## config.mk

```make
export PLATFORM = asap7
export DESIGN_NAME = inv_round_key_store_flat
export DESIGN_NICKNAME = d
export VERILOG_FILES = /design/src/rtl/inv_round_key_store_pkg.sv /design/src/rtl/inv_round_key_store_if.sv /design/src/rtl/inv_round_key_store_sbox.sv /design/src/rtl/inv_round_key_store.sv /design/src/flat_wrapper.sv
export SDC_FILE = /design/constraint.sdc
export NUM_CORES = 2
export LEC_CHECK = 0
export ABC_AREA = 1
export BUFFER_PORTS_ARGS = -buffer_cell BUFx3_ASAP7_75t_R
export CORE_MARGIN = 3
export CORE_UTILIZATION = 35
export CORNER = BC
export DETAILED_ROUTE_END_ITERATION = 6
export PLACE_DENSITY_LB_ADDON = 0.1
export SLEW_MARGIN = 20
export SYNTH_ARGS = -nofsm -noshare
export SYNTH_HDL_FRONTEND = slang
export SYNTH_SLANG_ARGS = --single-unit
```

## constraint.sdc

```tcl
# times in ps, capacitances in fF
create_clock -name clk -period 1325 [get_ports clk]
set_input_delay 198.75 -clock clk [delete_from_list [all_inputs] [get_ports clk]]
set_output_delay 198.75 -clock clk [all_outputs]
set_load 0.5 [all_outputs]
```

## src/rtl/inv_round_key_store_pkg.sv

```systemverilog
// Shared constants for the AES-128 inverse round-key store.
// Holds round count, key width, FSM encoding, Rcon and S-box tables.
package inv_round_key_store_pkg;

    localparam int NR = 10;
    localparam int KW = 128;
    localparam int NK = NR + 1;

    localparam logic [3:0] NR4 = 4'(NR);

    localparam logic [1:0] ST_EMPTY  = 2'd0;
    localparam logic [1:0] ST_EXPAND = 2'd1;
    localparam logic [1:0] ST_READY  = 2'd2;

    typedef enum logic [1:0] {
        EMPTY  = ST_EMPTY,
        EXPAND = ST_EXPAND,
        READY  = ST_READY
    } state_t;

    // Rcon for entry i (1..10); the sequencer owns sequencing,
    // this table is the reference it is expected to follow.
    function automatic logic [7:0] rcon_byte(input logic [3:0] i);
        logic [7:0] r;
        r = 8'h00;
        unique case (i)
            4'd1:    r = 8'h01;
            4'd2:    r = 8'h02;
            4'd3:    r = 8'h04;
            4'd4:    r = 8'h08;
            4'd5:    r = 8'h10;
            4'd6:    r = 8'h20;
            4'd7:    r = 8'h40;
            4'd8:    r = 8'h80;
            4'd9:    r = 8'h1b;
            4'd10:   r = 8'h36;
            default: r = 8'h00;
        endcase
        return r;
    endfunction

    localparam logic [7:0] SBOX [256] = '{
        8'h63, 8'h7c, 8'h77, 8'h7b, 8'hf2, 8'h6b, 8'h6f, 8'hc5,
        8'h30, 8'h01, 8'h67, 8'h2b, 8'hfe, 8'hd7, 8'hab, 8'h76,
        8'hca, 8'h82, 8'hc9, 8'h7d, 8'hfa, 8'h59, 8'h47, 8'hf0,
        8'had, 8'hd4, 8'ha2, 8'haf, 8'h9c, 8'ha4, 8'h72, 8'hc0,
        8'hb7, 8'hfd, 8'h93, 8'h26, 8'h36, 8'h3f, 8'hf7, 8'hcc,
        8'h34, 8'ha5, 8'he5, 8'hf1, 8'h71, 8'hd8, 8'h31, 8'h15,
        8'h04, 8'hc7, 8'h23, 8'hc3, 8'h18, 8'h96, 8'h05, 8'h9a,
        8'h07, 8'h12, 8'h80, 8'he2, 8'heb, 8'h27, 8'hb2, 8'h75,
        8'h09, 8'h83, 8'h2c, 8'h1a, 8'h1b, 8'h6e, 8'h5a, 8'ha0,
        8'h52, 8'h3b, 8'hd6, 8'hb3, 8'h29, 8'he3, 8'h2f, 8'h84,
        8'h53, 8'hd1, 8'h00, 8'hed, 8'h20, 8'hfc, 8'hb1, 8'h5b,
        8'h6a, 8'hcb, 8'hbe, 8'h39, 8'h4a, 8'h4c, 8'h58, 8'hcf,
        8'hd0, 8'hef, 8'haa, 8'hfb, 8'h43, 8'h4d, 8'h33, 8'h85,
        8'h45, 8'hf9, 8'h02, 8'h7f, 8'h50, 8'h3c, 8'h9f, 8'ha8,
        8'h51, 8'ha3, 8'h40, 8'h8f, 8'h92, 8'h9d, 8'h38, 8'hf5,
        8'hbc, 8'hb6, 8'hda, 8'h21, 8'h10, 8'hff, 8'hf3, 8'hd2,
        8'hcd, 8'h0c, 8'h13, 8'hec, 8'h5f, 8'h97, 8'h44, 8'h17,
        8'hc4, 8'ha7, 8'h7e, 8'h3d, 8'h64, 8'h5d, 8'h19, 8'h73,
        8'h60, 8'h81, 8'h4f, 8'hdc, 8'h22, 8'h2a, 8'h90, 8'h88,
        8'h46, 8'hee, 8'hb8, 8'h14, 8'hde, 8'h5e, 8'h0b, 8'hdb,
        8'he0, 8'h32, 8'h3a, 8'h0a, 8'h49, 8'h06, 8'h24, 8'h5c,
        8'hc2, 8'hd3, 8'hac, 8'h62, 8'h91, 8'h95, 8'he4, 8'h79,
        8'he7, 8'hc8, 8'h37, 8'h6d, 8'h8d, 8'hd5, 8'h4e, 8'ha9,
        8'h6c, 8'h56, 8'hf4, 8'hea, 8'h65, 8'h7a, 8'hae, 8'h08,
        8'hba, 8'h78, 8'h25, 8'h2e, 8'h1c, 8'ha6, 8'hb4, 8'hc6,
        8'he8, 8'hdd, 8'h74, 8'h1f, 8'h4b, 8'hbd, 8'h8b, 8'h8a,
        8'h70, 8'h3e, 8'hb5, 8'h66, 8'h48, 8'h03, 8'hf6, 8'h0e,
        8'h61, 8'h35, 8'h57, 8'hb9, 8'h86, 8'hc1, 8'h1d, 8'h9e,
        8'he1, 8'hf8, 8'h98, 8'h11, 8'h69, 8'hd9, 8'h8e, 8'h94,
        8'h9b, 8'h1e, 8'h87, 8'he9, 8'hce, 8'h55, 8'h28, 8'hdf,
        8'h8c, 8'ha1, 8'h89, 8'h0d, 8'hbf, 8'he6, 8'h42, 8'h68,
        8'h41, 8'h99, 8'h2d, 8'h0f, 8'hb0, 8'h54, 8'hbb, 8'h16
    };

endpackage

```

## src/rtl/inv_round_key_store_if.sv

```systemverilog
// Sequencer <-> key store bus: key load, Rcon, expansion control, read.
// master = sequencer side, slave = inv_round_key_store.
interface inv_round_key_store_if;
    import inv_round_key_store_pkg::*;

    logic [KW-1:0] key_in;
    logic [31:0]   key_RC;
    logic          ex_start;
    logic          mux3_sel;
    logic [3:0]    rd_sel;
    logic [KW-1:0] round_key;
    logic          keys_ready;

    modport master (
        output key_in,
        output key_RC,
        output ex_start,
        output mux3_sel,
        output rd_sel,
        input  round_key,
        input  keys_ready
    );

    modport slave (
        input  key_in,
        input  key_RC,
        input  ex_start,
        input  mux3_sel,
        input  rd_sel,
        output round_key,
        output keys_ready
    );

endinterface

```

## src/rtl/inv_round_key_store_sbox.sv

```systemverilog
// Combinational forward AES S-box, one byte.
// Ports: a = input byte, y = substituted byte.
module aes_sbox
    import inv_round_key_store_pkg::*;
(
    input  logic [7:0] a,
    output logic [7:0] y
);

    assign y = SBOX[a];

endmodule

```

## src/rtl/inv_round_key_store.sv

```systemverilog
// AES-128 key expansion plus 11-entry round-key buffer read in reverse.
// Ports: clk, reset_n (sync, active-low), bus (slave: key/Rcon/ctl in, key out).
module inv_round_key_store
    import inv_round_key_store_pkg::*;
(
    input  logic                 clk,
    input  logic                 reset_n,
    inv_round_key_store_if.slave bus
);

    logic [KW-1:0] key_mem [NK];

    state_t        state;
    state_t        state_nx;
    logic [3:0]    wr_idx;
    logic          kr_q;
    logic [KW-1:0] rk_q;

    logic          restart;
    logic          expand_we;
    logic [3:0]    prev_idx;
    logic [3:0]    rd_idx;
    logic [KW-1:0] prev;
    logic [KW-1:0] next_key;
    logic [31:0]   w0;
    logic [31:0]   w1;
    logic [31:0]   w2;
    logic [31:0]   w3;
    logic [31:0]   rot;
    logic [31:0]   sub;
    logic [31:0]   t;
    logic [31:0]   n0;
    logic [31:0]   n1;
    logic [31:0]   n2;
    logic [31:0]   n3;

    // Restart outranks expansion in every state.
    assign restart = bus.ex_start && !bus.mux3_sel;

    always_comb begin
        state_nx  = state;
        expand_we = 1'b0;
        if (restart) begin
            state_nx = EXPAND;
        end else if (bus.ex_start && bus.mux3_sel) begin
            unique case (state)
                EXPAND: begin
                    if (wr_idx <= NR4) begin
                        expand_we = 1'b1;
                        if (wr_idx == NR4) begin
                            state_nx = READY;
                        end
                    end
                end
                default: begin
                    // EMPTY has no entry 0; READY is write-protected.
                    expand_we = 1'b0;
                end
            endcase
        end
    end

    always_ff @(posedge clk) begin
        if (!reset_n) begin
            state <= EMPTY;
        end else begin
            state <= state_nx;
        end
    end

    always_ff @(posedge clk) begin
        if (!reset_n) begin
            wr_idx <= 4'd0;
        end else if (restart) begin
            wr_idx <= 4'd1;
        end else if (expand_we) begin
            wr_idx <= wr_idx + 4'd1;
        end
    end

    // keys_ready trails the READY state by one cycle; restart drops it at once.
    always_ff @(posedge clk) begin
        if (!reset_n) begin
            kr_q <= 1'b0;
        end else if (restart) begin
            kr_q <= 1'b0;
        end else begin
            kr_q <= (state == READY);
        end
    end

    // One schedule step from the previous entry.
    assign prev_idx = wr_idx - 4'd1;
    assign prev     = key_mem[prev_idx];
    assign w0       = prev[127:96];
    assign w1       = prev[95:64];
    assign w2       = prev[63:32];
    assign w3       = prev[31:0];
    assign rot      = {w3[23:0], w3[31:24]};

    for (genvar g = 0; g < 4; g++) begin : g_sub
        aes_sbox u_sbox (
            .a (rot[8*g +: 8]),
            .y (sub[8*g +: 8])
        );
    end

    assign t        = sub ^ bus.key_RC;
    assign n0       = w0 ^ t;
    assign n1       = n0 ^ w1;
    assign n2       = n1 ^ w2;
    assign n3       = n2 ^ w3;
    assign next_key = {n0, n1, n2, n3};

    // Storage is not reset; it is masked by keys_ready on the read side.
    always_ff @(posedge clk) begin
        if (reset_n) begin
            if (restart) begin
                key_mem[0] <= bus.key_in;
            end else if (expand_we) begin
                key_mem[wr_idx] <= next_key;
            end
        end
    end

    // Reads see the pre-edge contents: no write bypass.
    assign rd_idx = NR4 - bus.rd_sel;

    always_ff @(posedge clk) begin
        if (!reset_n) begin
            rk_q <= '0;
        end else if (!kr_q || (bus.rd_sel > NR4)) begin
            rk_q <= '0;
        end else begin
            rk_q <= key_mem[rd_idx];
        end
    end

    assign bus.round_key  = rk_q;
    assign bus.keys_ready = kr_q;

endmodule

```

## src/flat_wrapper.sv

```systemverilog
// flat-port wrapper written by rule: the top's interface ports become plain ports
module inv_round_key_store_flat import inv_round_key_store_pkg::*;
  (clk, reset_n, bus_key_in, bus_key_RC, bus_ex_start, bus_mux3_sel, bus_rd_sel, bus_round_key, bus_keys_ready);
  inv_round_key_store_if bus_i ();
  input  logic clk;
  input  logic reset_n;
  input wire logic [$bits(bus_i.key_in)-1:0] bus_key_in;
  input wire logic [$bits(bus_i.key_RC)-1:0] bus_key_RC;
  input wire logic [$bits(bus_i.ex_start)-1:0] bus_ex_start;
  input wire logic [$bits(bus_i.mux3_sel)-1:0] bus_mux3_sel;
  input wire logic [$bits(bus_i.rd_sel)-1:0] bus_rd_sel;
  output wire logic [$bits(bus_i.round_key)-1:0] bus_round_key;
  output wire logic [$bits(bus_i.keys_ready)-1:0] bus_keys_ready;
  assign bus_i.key_in = bus_key_in;
  assign bus_i.key_RC = bus_key_RC;
  assign bus_i.ex_start = bus_ex_start;
  assign bus_i.mux3_sel = bus_mux3_sel;
  assign bus_i.rd_sel = bus_rd_sel;
  assign bus_round_key = bus_i.round_key;
  assign bus_keys_ready = bus_i.keys_ready;
  inv_round_key_store u_core (.clk(clk), .reset_n(reset_n), .bus(bus_i));
endmodule
```

==> results.sh <==
export IMPL_outcome="complete, but fails checks"
export IMPL_violations="max-capacitance violations"
export IMPL_maxCapViolations=1
export IMPL_syn_area_per_cell_um2=0.116
export IMPL_synth_seq_area_share_pct=28.3
export IMPL_drt_iter0_markers=2448
export IMPL_start_kind="flop"
export IMPL_grt_pass1_wl_um=90400
export IMPL_synth_area_leader_cell="DFFHQNx1"
export IMPL_p_leak_uw=1.04
export IMPL_hold_viol=0
export IMPL_synth_area_um2=1590
export IMPL_post_cts_resized=0
export IMPL_start_util_pct=35.3
export IMPL_first_pass_iters=6
export IMPL_synth_warnings=1
export IMPL_rsz0062_at_grt="no"
export IMPL_regArea_um2=450
export IMPL_fin_crit_ps=1097
export IMPL_power_density_nw_per_um2=3250
export IMPL_drt_total_wl_um=69600
export IMPL_fin_tns_setup_ps=0
export IMPL_hold_path_class="reg2reg"
export IMPL_multi_input_area_um2=978
export IMPL_worstPathArrival_ps=1183
export IMPL_grt_overflow_total=0
export IMPL_layout_drive_gt1_share_pct=12.7
export IMPL_worst_setup_path_end_kind="flop"
export IMPL_yosysTopAreaCellShare_pct=28.3
export IMPL_relSlewSlack_pct=13.4
export IMPL_cts_buffer_depth=4
export IMPL_path_class="reg2reg"
export IMPL_post_route_period_util_pct=82.8
export IMPL_tightestPinTransition_ps=277
export IMPL_synth_common_cells="2034 x NOR2x1, 1783 x INVx1, 1543 x DFFHQNx1"
export IMPL_cts_buffers=96
export IMPL_grt_pass1_vias=111152
export IMPL_yosysUniqueCellTypes=39
export IMPL_drv_slew=0
export IMPL_numClockSinks=1543
export IMPL_yosysMostFrequentCell="NOR2x1"
export IMPL_io_buffer_count=296
export IMPL_clk_pin_slew_ps=19
export IMPL_core_um2=4510
export IMPL_cts_setup_buffers=0
export IMPL_synth_ff_type="DFFHQNx1"
export IMPL_antenna_left=0
export IMPL_drc=0
export IMPL_cts_max_level=3
export IMPL_synth_area_top_cells="DFFHQNx1 28%, NOR2x1 11%, AOI21x1 10%"
export IMPL_cp_data_required_time_ps=1412
export IMPL_wl_per_cell_um=4.96
export IMPL_hpwl_um=46800
export IMPL_die_y_um=73.5
export IMPL_postCtsHoldBufs=0
export IMPL_rows=248
export IMPL_async_flop_share_pct=0
export IMPL_ioPinCount=297
export IMPL_fmax_mhz=912
export IMPL_design_area_um2=1640
export IMPL_clockRootBuffer="BUFx16f"
export IMPL_grt_usage_pct=14.7
export IMPL_clock_latency_ps=112
export IMPL_vias_per_cell=9.54
export IMPL_place_area_um2=1580
export IMPL_num_vias=133849
export IMPL_gp_congestion=0.688
export IMPL_irDropWorstVdd_mv=1.56
export IMPL_cts_tree="built"
export IMPL_netlist_instances=13693
export IMPL_nNetsFinal=13375
export IMPL_grt_max_degree=91
export IMPL_n_fill_cell=21844
export IMPL_synth_fp_nets=13861
export IMPL_die_width_um=73.5
export IMPL_path_max_fanout=38
export IMPL_dieArea_um2=5390
export IMPL_timing_clock_skew_ps=17.0
export IMPL_diodes=0
export IMPL_syn2layout_area_growth_pct=2.90
export IMPL_yosys_register_bits=1543
export IMPL_setup_viol=0
-- metal layers --
layer	global-route usage [%]	vias to the layer above	routed length [µm]
M7	0.204	-	115
M2	31.2	76640	24400
M5	3.89	52	2950
M3	28.0	11030	30900
M4	8.86	1167	11100
M6	0.122	18	82
M1	-	44942	-
-- cells in the final DEF, fill, tap and decap left out, drive strengths merged, types with 2 or more instances in the layout --
master	count
OR2	18
AND3	63
NOR2	2038
XNOR2	18
NOR3	43
NAND2	1116
DFFHQN	1543
OA22	128
AO32	31
AO221	244
AND2	116
OAI22	111
AOI211	14
AOI22	284
AOI21	1405
OR3	5
OAI21	861
OA221	16
BUF	706
XOR2	30
OA21	510
OR4	3
INV	1809
AOI221	41
OA211	65
CKINVDC	2
AO22	548
NAND3	119
AO21	1389
-- cells by family (layout without fill, tap and decap cells) --
family / Yosys count / count (layout) / share of synthesized area (%)
AO/OA/AOI/OAI: 5647 / 5647 / 40.7
flip-flops: 1543 / 1543 / 28.3
AND/OR/NAND/NOR: 3522 / 3522 / 20.1
buffers and inverters: 2933 / 2517 / 10.5
XOR/XNOR: 48 / 48 / 0.483
-- state kept, by name, summed over array words and instances, names as in the netlist --
signal	flops
u_core.bus.keys_ready	1
u_core.key_mem	1408
u_core.state	2
u_core.bus.round_key	128
u_core.wr_idx	4
-- path summary, 6_finish.rpt --
path / start / to / slack (ps) / cells after the start
hold reg to reg: u_core.key_mem[10][40] / u_core.key_mem[10][40] / 44 / 2
hold / removal: u_core.key_mem[10][40] / u_core.key_mem[10][40] / 44 / 2
setup reg to reg: u_core.wr_idx[0] / u_core.key_mem[9][24] / 228 / 22
setup / recovery: u_core.wr_idx[0] / u_core.key_mem[9][24] / 228 / 22
-- worst max-delay path, stage by stage, from the launching register on --
cell      delay [ps]
DFFHQNx1         109
INVx1             99
NAND2x2           85
NAND2x2           56
BUFx6f            41
NAND2x1           30
AO21x1            16
OA21x2            52
INVx2             81
BUFx3             60
AOI21x1           53
NAND2x1           19
NAND2x1           16
OAI21x1           11
OAI21x1           11
NOR2x1            18
OAI21x1           20
AOI21x1           16
OAI21x1           15
AOI21x1           26
NAND2x1           21
NAND2x1           38
AOI21x1           18
-- through the flow --
| stage | cells | utilization, % | hold slack, ps | setup slack (ps) | total power, µW |
|---|---|---|---|---|---|
| floorplan | 13693 | - | 41.0 | 849 | 3170 |
| global placement | 13827 | 35.0 | 42.6 | 329 | 3470 |
| detailed placement | 13842 | 35.1 | 43.6 | 312 | 3480 |
| CTS | 14010 | 36.2 | 44.0 | 311 | 5300 |
| global route | 14023 | 36.3 | 44.9 | 241 | 5420 |
| finish | 14023 | 36.3 | 43.8 | 228 | 5320 |
-- power breakdown --
part	total, µW	switching (µW)	internal [µW]
clock	1870	716	1150
sequential	1920	51.8	1870
combinational	1540	1020	517
total	5320	1790	3540
-- layout make-up --
cell class,instances,area share [%]
timing repair buffer,557,3.45
clock buffer,149,3.12
sequential,1543,27.5
tap,746,1.33
clock inverter,19,0.137
inverter,1792,4.82
multi-input combinational,9217,59.7
Note: power is estimated with default switching activity, not from simulation.
